## config.mk

```make
export PLATFORM = ihp-sg13g2
export DESIGN_NAME = logic_unit_seq
export DESIGN_NICKNAME = d
export VERILOG_FILES = /design/src/rtl/logic_unit_seq.sv
export SDC_FILE = /design/constraint.sdc
export NUM_CORES = 1
export LEC_CHECK = 0
export BUFFER_PORTS_ARGS = -buffer_cell sg13g2_buf_2
export CORE_UTILIZATION = 52
export CTS_BUF_LIST = sg13g2_buf_8
export DETAILED_ROUTE_END_ITERATION = 8
export GPL_ROUTABILITY_DRIVEN = 0
export PLACE_DENSITY = 0.79
export SETUP_SLACK_MARGIN = 0.1
export SLEW_MARGIN = 20
export SYNTH_ARGS = -nofsm -noshare
export SYNTH_HDL_FRONTEND = slang
export SYNTH_SLANG_ARGS = --single-unit
```

## constraint.sdc

```tcl
create_clock -name clk -period 1.1 [get_ports clk]
set_clock_uncertainty 0.15 [all_clocks]
set_input_delay 0.11 -clock clk [delete_from_list [all_inputs] [get_ports clk]]
set_output_delay 0.11 -clock clk [all_outputs]
set_load 0.005 [all_outputs]
```

## src/rtl/logic_unit_seq.sv

```systemverilog
// ----------------------------------------------------------------------------
// logic_unit_seq
//
// Sequential, handshaked logic unit placed between the ALU operand stage and
// writeback. The bitwise ops (AND, OR, XOR, ~opd1, ~opd2) finish at the edge
// that accepts them. The bit-scan ops (population count, count leading zeros)
// scan the latched opd1 over OPD_LENGTH/BITS_PER_CYCLE cycles.
//
// Ports
//   clk            rising-edge clock
//   rst_n          asynchronous active-low reset
//   in_valid       request valid
//   in_ready       unit can accept a request this cycle
//   opd1, opd2     operands (OPD_LENGTH bits)
//   alu_op_select  4-bit operation code
//   out_valid      logic_result / illegal_op are valid
//   out_ready      consumer accepts the result this cycle
//   logic_result   registered result (OPD_LENGTH bits)
//   illegal_op     registered; 1 = unsupported opcode
// ----------------------------------------------------------------------------
module logic_unit_seq #(
    parameter int OPD_LENGTH     = 8,
    parameter int BITS_PER_CYCLE = 1
) (
    input  logic                  clk,
    input  logic                  rst_n,
    input  logic                  in_valid,
    output logic                  in_ready,
    input  logic [OPD_LENGTH-1:0] opd1,
    input  logic [OPD_LENGTH-1:0] opd2,
    input  logic [3:0]            alu_op_select,
    output logic                  out_valid,
    input  logic                  out_ready,
    output logic [OPD_LENGTH-1:0] logic_result,
    output logic                  illegal_op
);

    localparam int N  = OPD_LENGTH / BITS_PER_CYCLE;
    localparam int CW = $clog2(OPD_LENGTH + 1);
    localparam int SW = (N > 1) ? $clog2(N) : 1;

    localparam logic [3:0] OP_AND    = 4'b0111;
    localparam logic [3:0] OP_OR     = 4'b0110;
    localparam logic [3:0] OP_XOR    = 4'b0100;
    localparam logic [3:0] OP_NOT1   = 4'b0000;
    localparam logic [3:0] OP_NOT2   = 4'b0001;
    localparam logic [3:0] OP_POPCNT = 4'b1000;
    localparam logic [3:0] OP_CLZ    = 4'b1001;

    typedef enum logic [1:0] {
        IDLE,
        ITER,
        HOLD
    } state_t;

    state_t                  state_q, state_d;
    logic [3:0]              op_q, op_d;
    logic [OPD_LENGTH-1:0]   shift_q, shift_d;
    logic [CW-1:0]           count_q, count_d;
    logic                    seen_q, seen_d;
    logic [SW-1:0]           scan_q, scan_d;
    logic [OPD_LENGTH-1:0]   result_q, result_d;
    logic                    illegal_q, illegal_d;

    logic                    accept;
    logic [CW-1:0]           count_v;
    logic                    seen_v;

    // State register plus all datapath flops; reset also aborts any scan.
    always_ff @(posedge clk or negedge rst_n) begin
        if (!rst_n) begin
            state_q   <= IDLE;
            op_q      <= '0;
            shift_q   <= '0;
            count_q   <= '0;
            seen_q    <= 1'b0;
            scan_q    <= '0;
            result_q  <= '0;
            illegal_q <= 1'b0;
        end else begin
            state_q   <= state_d;
            op_q      <= op_d;
            shift_q   <= shift_d;
            count_q   <= count_d;
            seen_q    <= seen_d;
            scan_q    <= scan_d;
            result_q  <= result_d;
            illegal_q <= illegal_d;
        end
    end

    // Next-state and datapath logic.
    // The scan operand is kept in a shift register so the bits under
    // inspection always sit at a fixed position: the low end for POPCNT
    // (LSB-first) and the high end for CLZ (MSB-first). For CLZ the
    // seen flag freezes the count once the first 1 has been passed.
    always_comb begin
        state_d   = state_q;
        op_d      = op_q;
        shift_d   = shift_q;
        count_d   = count_q;
        seen_d    = seen_q;
        scan_d    = scan_q;
        result_d  = result_q;
        illegal_d = illegal_q;

        in_ready  = (state_q == IDLE) || ((state_q == HOLD) && out_ready);
        out_valid = (state_q == HOLD);
        accept    = in_valid && in_ready;

        count_v = count_q;
        seen_v  = seen_q;
        for (int b = 0; b < BITS_PER_CYCLE; b++) begin
            if (op_q == OP_POPCNT) begin
                count_v = count_v + CW'(shift_q[b]);
            end else begin
                if (!seen_v && !shift_q[OPD_LENGTH-1-b]) begin
                    count_v = count_v + CW'(1);
                end
                if (shift_q[OPD_LENGTH-1-b]) begin
                    seen_v = 1'b1;
                end
            end
        end

        case (state_q)
            ITER: begin
                count_d = count_v;
                seen_d  = seen_v;
                scan_d  = scan_q + SW'(1);
                if (op_q == OP_POPCNT) begin
                    shift_d = shift_q >> BITS_PER_CYCLE;
                end else begin
                    shift_d = shift_q << BITS_PER_CYCLE;
                end
                // The scan length is fixed, so the result is ready after
                // exactly N cycles regardless of the operand value.
                if (scan_q == SW'(N - 1)) begin
                    result_d  = OPD_LENGTH'(count_v);
                    illegal_d = 1'b0;
                    state_d   = HOLD;
                end
            end
            HOLD: begin
                if (out_ready && !in_valid) begin
                    state_d = IDLE;
                end
            end
            default: ;
        endcase

        // Accept is only possible in IDLE or a retiring HOLD, so it never
        // collides with the ITER updates above.
        if (accept) begin
            op_d    = alu_op_select;
            shift_d = opd1;
            count_d = '0;
            seen_d  = 1'b0;
            scan_d  = '0;
            case (alu_op_select)
                OP_AND: begin
                    result_d  = opd1 & opd2;
                    illegal_d = 1'b0;
                    state_d   = HOLD;
                end
                OP_OR: begin
                    result_d  = opd1 | opd2;
                    illegal_d = 1'b0;
                    state_d   = HOLD;
                end
                OP_XOR: begin
                    result_d  = opd1 ^ opd2;
                    illegal_d = 1'b0;
                    state_d   = HOLD;
                end
                OP_NOT1: begin
                    result_d  = ~opd1;
                    illegal_d = 1'b0;
                    state_d   = HOLD;
                end
                OP_NOT2: begin
                    result_d  = ~opd2;
                    illegal_d = 1'b0;
                    state_d   = HOLD;
                end
                OP_POPCNT, OP_CLZ: begin
                    state_d = ITER;
                end
                default: begin
                    result_d  = '0;
                    illegal_d = 1'b1;
                    state_d   = HOLD;
                end
            endcase
        end
    end

    assign logic_result = result_q;
    assign illegal_op   = illegal_q;

endmodule

```

# --- After elaboration in Yosys (flattened, before gate mapping) ---
# Cells that the tools add are included.
word_totals:
  elab_cells: 72
  reg_bits: 31
  output_inout_bits: 11
  inputBits: 24
classes:
  reduce_logical: 17
  n_eq_ne: 13
  muxes: 26
  addsub: 3
  bitwise_logic: 5
ops:
  columns: ["op", "count"]
  rows:
  - ["8-bit two-way mux", 6]
  - ["8-bit case mux with 6 select lines", 1]
  - ["4-bit two-way mux", 4]
  - ["8-bit inverter", 2]
  - ["4-bit by 3-bit equality test with 1-bit output (second input constant)", 3]
  - ["4-bit equality test (second input constant)", 3]
  - ["8-bit AND", 1]
  - ["2-bit two-way mux", 4]
  - ["8-bit bitwise OR", 1]
  - ["8-bit bitwise XOR", 1]
  - ["1-bit two-way mux", 7]
  - ["3-bit two-way mux", 2]
  - ["3-bit AND reduction", 2]
  - ["5-bit OR reduction", 1]
  - ["4-bit by 1-bit adder with 4-bit output", 1]
  - ["4-bit by 1-bit adder with 4-bit output (second input constant)", 1]
  - ["4-bit by 1-bit equality test with 1-bit output (second input constant)", 1]
  - ["1-bit logical AND", 4]
  - ["4-bit zero test", 1]
  - ["2-bit case mux with 2 select lines", 1]
  - ["2-bit nonzero test", 2]
  - ["3-bit by 1-bit adder with 3-bit output (second input constant)", 1]
  - ["3-bit equality test (second input constant)", 1]
  - ["1-bit zero test", 3]
  - ["other kinds (10)", 10]

# --- Depth between registers and ports, before layout ---
# Gate-level depths: netlist of the first run.
depth:
  word_depth: 8
  ltp_mapped: 7
  mapped_depth_nobuf: 5

# --- Worst setup path after synthesis of the first run ---
# OpenSTA, ideal clock, no wires.
synth_timing:
  kind: "reg2reg"
  start: "register op_q[3]"
  end: "register count_q[2]"
  path_slack_ns: 0.028
  arrival_ns: 0.803
  path_buffers: 0
  setup_ns: 0.119
  synth_period_minus_slack_ns: 1.072
  required_time_ns: 0.831
  path_stages_with_launch: 6
  cell_sequence: "dfrbpq_1 -> nor2b_2 -> nand3_1 -> a21o_1 -> a21o_1 -> a21o_1"
synth_between:
  elab_chain_len: 4
synth_rtl:
  columns: ["item", "line", "rtl"]
  rows:
  - ["start: declaration", "57", "logic [3:0] op_q, op_d;"]
  - ["start signal: assignment", "82", "op_q <= op_d;"]
  - ["4-bit equality test", "114", "if (op_q == OP_POPCNT) begin"]
  - ["4-bit two-way mux", "114", null]
  - ["4-bit two-way mux", "126", "case (state_q)"]
  - ["4-bit two-way mux", "154", "if (accept) begin"]
  - ["end signal: assignment", "84", "count_q <= count_d;"]
  - ["end: declaration", "59", "logic [CW-1:0] count_q, count_d;"]
# No other way between the ends. The select of a mux whose other input is x is not followed.
# A chain may end at the register's enable or synchronous reset.

# --- Final worst setup path of the first run ---
# Ends and elaborated chain as after synthesis.

==> impl_metrics.env, run 1 <==
export IMPL_grt_use_metal3_pct=9.98
export IMPL_status="finished with violations"
export IMPL_busiest_layer="Metal2"
export IMPL_area_delta_synth_final_pct=29.8
export IMPL_start_util_pct=55.7
export IMPL_grt_max_degree=9
export IMPL_synth_net_count=239
export IMPL_fmax_mhz=894
export IMPL_slowest_delay_ps=170
export IMPL_drv_slew=0
export IMPL_critPathMaxFanout=3
export IMPL_dr_total_vias=1797
export IMPL_fin_util_pct=72.3
export IMPL_hold_ws_ps=14.7
export IMPL_die_area_sq_um=13300
export IMPL_core_sq_um=6020
export IMPL_grt_metal4_usage_pct=0.105
export IMPL_synth_flop_cell="dfrbpq_1"
export IMPL_fin_nets=317
export IMPL_relSlewSlack_pct=90.8
export IMPL_n_tap_cell=0
export IMPL_cts_root_buf="buf_8"
export IMPL_ys_seq_area_share_pct=45.3
export IMPL_cts_inserted_buffers=9
export IMPL_cts_htree_levels=3
export IMPL_setup_ws_ps=-18.9
export IMPL_drc_errors=0
export IMPL_powerDensity_nw_per_um2=1180
export IMPL_seqCellArea_sq_um=1520
export IMPL_synth_cell_types=26
export IMPL_power_uw=5150
export IMPL_postSynthCellCount=215
export IMPL_required_ps=1000
export IMPL_post_route_period_util_pct=102
export IMPL_wirelength_microns=6940
export IMPL_fillers=293
export IMPL_hp_class="in2async"
export IMPL_portBuffers=34
export IMPL_synth_seq_cells=31
export IMPL_routedWlPerCell_microns=23.3
export IMPL_finalHoldViolCount=0
export IMPL_first_pass_iters=4
export IMPL_critPathKind="reg2reg"
export IMPL_ant_nets=0
export IMPL_peakVddDrop_v=0.0193
export IMPL_die_w_microns=115
export IMPL_metal2_usage_pct=20.3
export IMPL_clk_path_buf_depth=2
export IMPL_die_y_microns=115
export IMPL_ioPinCount=35
export IMPL_viasPerCell=6.03
export IMPL_drive_gt1_share_pct=30.5
export IMPL_synth_warning_count=1
export IMPL_drv_fanout=0
export IMPL_hold_buffers=0
export IMPL_finalSetupViolCount=2
export IMPL_cts_tree="done"
export IMPL_grt_pass1_wl_microns=11000
export IMPL_endpoint_kind="register"
export IMPL_critPathSlowestCell="dfrbpq_1"
export IMPL_drtIter0Drc=112
export IMPL_worstPathArrival_ps=1020
export IMPL_antenna_cells=0
export IMPL_worst_slew_pin_slew_ps=231
export IMPL_r2r_slack_ps=-20
export IMPL_cap_violations=0
export IMPL_p_leak_uw=0.135
export IMPL_multi_input_area_sq_um=1770
export IMPL_grt_setup_unrepaired="true"
export IMPL_path_cells="nor2b_2 -> nand3_1 -> buf_1 -> a21o_1 -> a21o_1 -> a21o_1"
export IMPL_antenna_found_initial=0
export IMPL_cpMostUsedCell="a21o_1"
export IMPL_rows=20
export IMPL_dp_hpwl_microns=5290
export IMPL_path_clk_slew_ps=20
export IMPL_period_minus_slack_ps=1120
export IMPL_grt_pass1_vias=1756
export IMPL_grt_ovfl_total=0
export IMPL_grt_total_usage_pct=7.26
export IMPL_syn_area_sq_um=3360
export IMPL_cp_start_kind="register"
export IMPL_insertion_delay_ps=170
export IMPL_synth_avg_cell_area_sq_um=15.6
export IMPL_cts_sinks=31
export IMPL_violations="setup timing"
path summary, 6_finish.rpt:
| check | start | endpoint | depth (start not counted) |
|---|---|---|---|
| setup reg to reg | op_q[3] | count_q[2] | 6 |
| hold reg to reg | logic_result[6] | logic_result[6] | 2 |
| min in group clk | opd1[3] | shift_q[3] | 3 |
| hold / removal | rst_n | shift_q[1] | 1 |
| setup / recovery | op_q[3] | count_q[2] | 6 |
| max in group asynchronous | rst_n | state_q[1] | 2 |
registers in the layout, summed over array words and instances (netlist names):
signal / flops
count_q: 4
state_q: 2
shift_q: 8
logic_result: 8
seen_q: 1
op_q: 4
scan_q: 3
illegal_op: 1
final cells by class:
cell class	count	area share [%]
clock inverters	7	0.874
flip-flops and latches	31	35.0
inverters	8	0.999
clock buffers	9	4.87
multi-input cells	166	40.7
repair buffers	77	17.6
worst max-delay path: cells and delay by family, from the launching register on:
family                 cells  cell delay (ps)
and+or+nand+nor            2              210
DFF                        1              170
AOI/OAI and AO/OA          3              370
buffers and inverters      1              100
stage by stage:
step / setup TNS, ps / std cells / area [sq um] / worst slack [ps]
after global routing: -840 / 298 / 4360 / -103
after floorplan: 0 / 215 / 3390 / 37.2
after detailed placement: -11.7 / 268 / 3840 / -4.82
after global placement: 0 / 268 / 3840 / 20.7
after CTS: -0.478 / 294 / 4270 / -0.478
final: -34.3 / 298 / 4360 / -18.9
repair_timing:
item / 4_1_cts / 5_1_grt
endpoints found under the setup margin: 26 / 30
gates resized for setup: 20 / 15
setup buffers: 10 / 4
pin swaps: 14 / 13
cells in the final DEF (no fill, tap or decap), drive strengths merged:
cell type / instances
and2: 4
xor2: 3
or2: 1
buf: 86
nand2: 18
nor2b: 12
inv: 15
nand3: 13
o21ai: 34
a21o: 6
a22oi: 18
nor3: 1
xnor2: 11
nand4: 1
nand2b: 7
and3: 1
dfrbpq: 31
nor2: 14
mux2: 10
a21oi: 12
power breakdown:
group / internal [uW] / switching, uW / total, uW
combinational: 925 / 852 / 1780
clock: 618 / 340 / 958
sequential: 2200 / 217 / 2420
total: 3740 / 1410 / 5150
logic make-up (layout without fill, tap and decap cells):
logic type,count (synthesis),count (layout),synth area share [%]
xor gates and xnor gates,14,14,6.06
DFF,31,31,45.3
muxes,10,10,5.46
buffers and inverters,18,101,4.49
and+or+nand+nor,72,72,18.2
AOI/OAI and AO/OA,70,70,20.5
synthesized netlist by cell type, types with 7 or more instances:
master | n | area (sq um)
a21oi_1 | 12 | 109
a22oi_1 | 18 | 195
dfrbpq_1 | 31 | 1520
inv_1 | 8 | 43.5
mux2_1 | 9 | 163
nand2_1 | 18 | 131
nand2b_1 | 7 | 63.5
nand3_1 | 13 | 118
nor2_1 | 12 | 87.1
nor2b_1 | 11 | 99.8
o21ai_1 | 34 | 308
xnor2_1 | 11 | 160
layer usage:
| metal | up-vias | wire (microns) |
|---|---|---|
| Metal3 | 54 | 2780 |
| Metal1 | 942 | - |
| Metal2 | 797 | 3910 |
| Metal4 | 4 | 230 |
| Metal5 | - | 10 |
No activity file was read; power rests on OpenSTA's default activity.
==> run 2: changes to the inputs <==
--- a/config.mk
+++ b/config.mk
@@ -5,10 +5,10 @@
 export SDC_FILE = /design/constraint.sdc
 export NUM_CORES = 1
 export LEC_CHECK = 0
-export BUFFER_PORTS_ARGS = -buffer_cell sg13g2_buf_2
-export CORE_UTILIZATION = 52
+export CORE_UTILIZATION = 58
 export CTS_BUF_LIST = sg13g2_buf_8
 export DETAILED_ROUTE_END_ITERATION = 8
+export DONT_BUFFER_PORTS = 1
 export GPL_ROUTABILITY_DRIVEN = 0
 export PLACE_DENSITY = 0.79
 export SETUP_SLACK_MARGIN = 0.1
==> impl_metrics.env, run 2 (synthesized netlist as in run 1, its figures left out) <==
export IMPL_drv_slew=0
export IMPL_cts_sinks=31
export IMPL_grt_pass1_wl_microns=11200
export IMPL_start_util_pct=62.0
export IMPL_placed_area_sq_um=3420
export IMPL_drive_gt1_share_pct=23.6
export IMPL_critPathMaxFanout=5
export IMPL_post_route_period_util_pct=111
export IMPL_drc_errors=0
export IMPL_wirelength_microns=7610
export IMPL_required_ps=990
export IMPL_insertion_delay_ps=170
export IMPL_dp_hpwl_microns=5020
export IMPL_hold_buffers=14
export IMPL_die_w_microns=111
export IMPL_setup_ws_ps=-117
export IMPL_ioPinCount=35
export IMPL_worstPathArrival_ps=1110
export IMPL_fmax_mhz=821
export IMPL_fillers=193
export IMPL_grt_ovfl_total=0
export IMPL_final_cell_mix="o21ai_1 (34), dfrbpq_1 (28), a22oi_1 (18), buf_8 (18), inv_1 (15)"
export IMPL_die_area_sq_um=12300
export IMPL_dp_slack_ps=-24.3
export IMPL_fin_nets=286
export IMPL_endpoint_kind="register"
export IMPL_cts_htree_levels=3
export IMPL_relSlewSlack_pct=92.4
export IMPL_antenna_found_initial=0
export IMPL_viasPerCell=6.93
export IMPL_powerDensity_nw_per_um2=1220
export IMPL_peakVddDrop_v=0.0130
export IMPL_final_area_sq_um=4330
export IMPL_routedWlPerCell_microns=28.5
export IMPL_status="finished with violations"
export IMPL_antenna_cells=0
export IMPL_n_tap_cell=0
export IMPL_hp_class="in2async"
export IMPL_hold_ws_ps=-108
export IMPL_ant_nets=0
export IMPL_critPathKind="reg2reg"
export IMPL_die_y_microns=111
export IMPL_finalSetupViolCount=17
export IMPL_core_sq_um=5410
export IMPL_path_clk_slew_ps=30
export IMPL_grt_total_usage_pct=8.35
export IMPL_r2r_cells=9
export IMPL_p_leak_uw=0.110
export IMPL_worst_slew_pin_slew_ps=191
export IMPL_cts_root_buf="buf_8"
export IMPL_finalHoldViolCount=31
export IMPL_cts_inserted_buffers=9
export IMPL_grt_setup_unrepaired="true"
export IMPL_layout_commonest_cell="o21ai_1"
export IMPL_area_delta_synth_final_pct=28.9
export IMPL_grt_max_degree=32
export IMPL_rows=19
export IMPL_clk_path_buf_depth=2
export IMPL_cap_violations=0
export IMPL_grt_pass1_vias=1692
export IMPL_violations="hold timing, setup timing"
export IMPL_first_pass_iters=4
export IMPL_drtIter0Drc=225
export IMPL_dr_total_vias=1850
export IMPL_cp_start_kind="register"
export IMPL_cts_tree="done"
export IMPL_drv_fanout=0
export IMPL_portBuffers=0
export IMPL_period_minus_slack_ps=1220
==> run 2: what timing repair did <==
item,CTS,global route
setup buffers,7,8
pin swaps,16,15
gates resized for setup,31,20
endpoints found under the setup margin,27,28
endpoints found under the hold margin,49,31
==> run 2: worst paths after layout <==
| path | start | endpoint | slack [ps] |
|---|---|---|---|
| min in group clk | opd1[5] | logic_result[5] | 20 |
| worst min-delay path | rst_n | shift_q[1] | -110 |
| worst max register to register | op_q[3] | shift_q[5] | -120 |
| max in group asynchronous | rst_n | logic_result[5] | 880 |
| worst max-delay path | op_q[3] | shift_q[5] | -120 |
| worst min register to register | seen_q | seen_q | 150 |
==> run 2: stage by stage <==
step | utilization [%] | instances | power [uW] | TNS, ps
finish | 79.9 | 267 | 5300 | -1090
global route | 79.9 | 267 | 5560 | -1920
CTS | 76.2 | 259 | 4960 | -41.4
detailed placement | 63.2 | 222 | 3660 | -107
global placement | 63.2 | 222 | 3560 | 0
floorplan | - | 215 | 3330 | 0
==> run 2: power breakdown <==
group	total (uW)	switching [uW]	internal [uW]
registers	2440	239	2200
logic	1890	880	1010
clock network	960	342	618
==> run 2: per-layer routing <==
layer   vias up  wire [microns]  share of wire [%]  GRT usage, %
Metal1      883               -                  -             -
Metal2      866            3770                 50          22.8
Metal3      101            3190                 42          12.0
Metal4        0             651                8.6             0
Metal5        -               0                  0             0
==> run 2: final cells by class <==
class | instances | area [sq um] | area share (%)
inverter | 8 | 43.5 | 1.01
sequential | 31 | 1520 | 35.2
multi-input combinational | 166 | 1800 | 41.6
timing repair buffer | 46 | 709 | 16.4
clock buffer | 9 | 212 | 4.91
clock inverter | 7 | 38.1 | 0.881
==> run 2: worst max-delay path, stage by stage (launching register included) <==
cell and delay [ps]:
dfrbpq_1 180, nor2b_2 120, buf_1 90, buf_1 80
and2_2 120, buf_8 90, buf_16 70, nor2b_1 30
a21oi_1 80, o21ai_1 80
==> run 3: changes to the inputs <==
--- a/config.mk
+++ b/config.mk
@@ -12,6 +12,7 @@
 export GPL_ROUTABILITY_DRIVEN = 0
 export PLACE_DENSITY = 0.79
 export SETUP_SLACK_MARGIN = 0.1
+export SKIP_LAST_GASP = 1
 export SLEW_MARGIN = 20
 export SYNTH_ARGS = -nofsm -noshare
 export SYNTH_HDL_FRONTEND = slang
==> impl_metrics.env, run 3 (synthesized netlist as in run 1, its figures left out) <==
export IMPL_status="finished with violations"
export IMPL_violations="hold timing, setup timing"
export IMPL_metal3WireLength_microns=3060
export IMPL_worstReg2RegStart="op_q[3]"
export IMPL_required_ps=1000
export IMPL_stdcell_count=263
export IMPL_critPathKind="reg2reg"
export IMPL_cap_violations=0
export IMPL_core_sq_um=5410
export IMPL_insertion_delay_ps=170
export IMPL_die_y_microns=111
export IMPL_final_cell_mix="o21ai_1 (34), dfrbpq_1 (29), a22oi_1 (18), buf_8 (18), inv_1 (15)"
export IMPL_worstPathArrival_ps=1050
export IMPL_critPathMaxFanout=4
export IMPL_p_leak_uw=0.112
export IMPL_n_tap_cell=0
export IMPL_drv_fanout=0
export IMPL_antenna_found_initial=0
export IMPL_viasPerCell=6.81
export IMPL_antenna_cells=0
export IMPL_drtIter0Drc=224
export IMPL_hold_ws_ps=-110
export IMPL_finalSetupViolCount=8
export IMPL_cts_inserted_buffers=9
export IMPL_grt_max_degree=32
export IMPL_grt_setup_unrepaired="true"
export IMPL_post_route_period_util_pct=105
export IMPL_relSlewSlack_pct=92.2
export IMPL_fin_util_pct=78.0
export IMPL_drive_gt1_share_pct=22.8
export IMPL_ioPinCount=35
export IMPL_cp_start_kind="register"
export IMPL_path_clk_slew_ps=30
export IMPL_setup_tns_ps=-204
export IMPL_ant_nets=0
export IMPL_wirelength_microns=7500
export IMPL_cts_sinks=31
export IMPL_grt_total_usage_pct=8.32
export IMPL_routedWlPerCell_microns=28.5
export IMPL_worst_slew_pin_slew_ps=196
export IMPL_clk_path_buf_depth=2
export IMPL_dp_slack_ps=-24.3
export IMPL_cts_tree="done"
export IMPL_setup_ws_ps=-49.7
export IMPL_grt_pass1_vias=1692
export IMPL_peakVddDrop_v=0.0125
export IMPL_dr_total_vias=1790
export IMPL_portBuffers=0
export IMPL_cts_htree_levels=3
export IMPL_drv_slew=0
export IMPL_numPlacedInstances=222
export IMPL_hold_buffers=14
export IMPL_grt_ovfl_total=0
export IMPL_highest_layer="Metal4"
export IMPL_area_delta_synth_final_pct=25.7
export IMPL_grt_pass1_wl_microns=11200
export IMPL_finalHoldViolCount=31
export IMPL_powerDensity_nw_per_um2=1210
export IMPL_first_pass_iters=4
export IMPL_rows=19
export IMPL_die_area_sq_um=12300
export IMPL_endpoint_kind="register"
export IMPL_r2r_slack_ps=-50
export IMPL_power_uw=5090
export IMPL_cts_root_buf="buf_8"
export IMPL_start_util_pct=62.0
export IMPL_hp_class="in2async"
export IMPL_drc_errors=0
export IMPL_period_minus_slack_ps=1150
export IMPL_fmax_mhz=870
export IMPL_dr_wl_metal4_microns=539
export IMPL_metal2_length_microns=3900
export IMPL_die_w_microns=111
export IMPL_dp_hpwl_microns=5020
export IMPL_layout_commonest_cell="o21ai_1"
export IMPL_fin_nets=282
export IMPL_r2r_cells=7
export IMPL_reg2reg_to="count_q[3]"
run 3: worst max-delay path by stage:
stage          slack [ps]  depth (start not counted)         end  startpoint
4_1_cts               -20                          5  count_q[2]     op_q[3]
2_1_floorplan          40                          5  count_q[2]     op_q[3]
5_1_grt               -90                          7  count_q[3]     op_q[3]
3_5_place_dp          -20                          5  count_q[2]     op_q[3]
6_report              -50                          7  count_q[3]     op_q[3]
3_3_place_gp           30                          6  shift_q[3]  state_q[0]
run 3: worst max-delay path, cell delays in order (launching register included):
cell and delay [ps]:
dfrbpq_1 180, nor2b_2 130, nand3_1 100, buf_4 110, buf_8 70, a21oi_2 110, o21ai_1 90, a21o_1 110
run 3: where the power goes:
group | internal (uW) | total, uW | switching (uW)
clock network | 618 | 958 | 340
registers | 2200 | 2440 | 242
logic | 872 | 1690 | 816
total | 3690 | 5090 | 1400
run 3: layout make-up:
| cell class | count | area, sq um |
|---|---|---|
| fillers | 208 | 1190 |
| inverters | 8 | 43.5 |
| repair buffers | 42 | 611 |
| flip-flops and latches | 31 | 1520 |
| clock inverters | 7 | 38.1 |
| clock buffers | 9 | 212 |
| multi-input cells | 166 | 1790 |
run 3: through the flow:
stage,area (sq um),hold slack [ps]
after CTS,4110,-104
final,4220,-110
after floorplan,3390,57.0
after global placement,3420,75.8
after global routing,4220,-121
after detailed placement,3420,74.5
run 3: timing repair:
| action | in CTS | in global routing |
|---|---|---|
| endpoints found under the hold margin | 49 | 31 |
| gates cloned | 0 | 0 |
| resized for setup | 28 | 17 |
| setup endpoints to repair | 27 | 28 |
| pin swaps | 14 | 14 |
| setup buffers | 7 | 4 |
run 3: metal layers:
| metal | global-route usage [%] | up-vias |
|---|---|---|
| Metal1 | - | 868 |
| Metal5 | 0 | - |
| Metal3 | 12.0 | 87 |
| Metal4 | 0 | 0 |
| Metal2 | 22.7 | 835 |
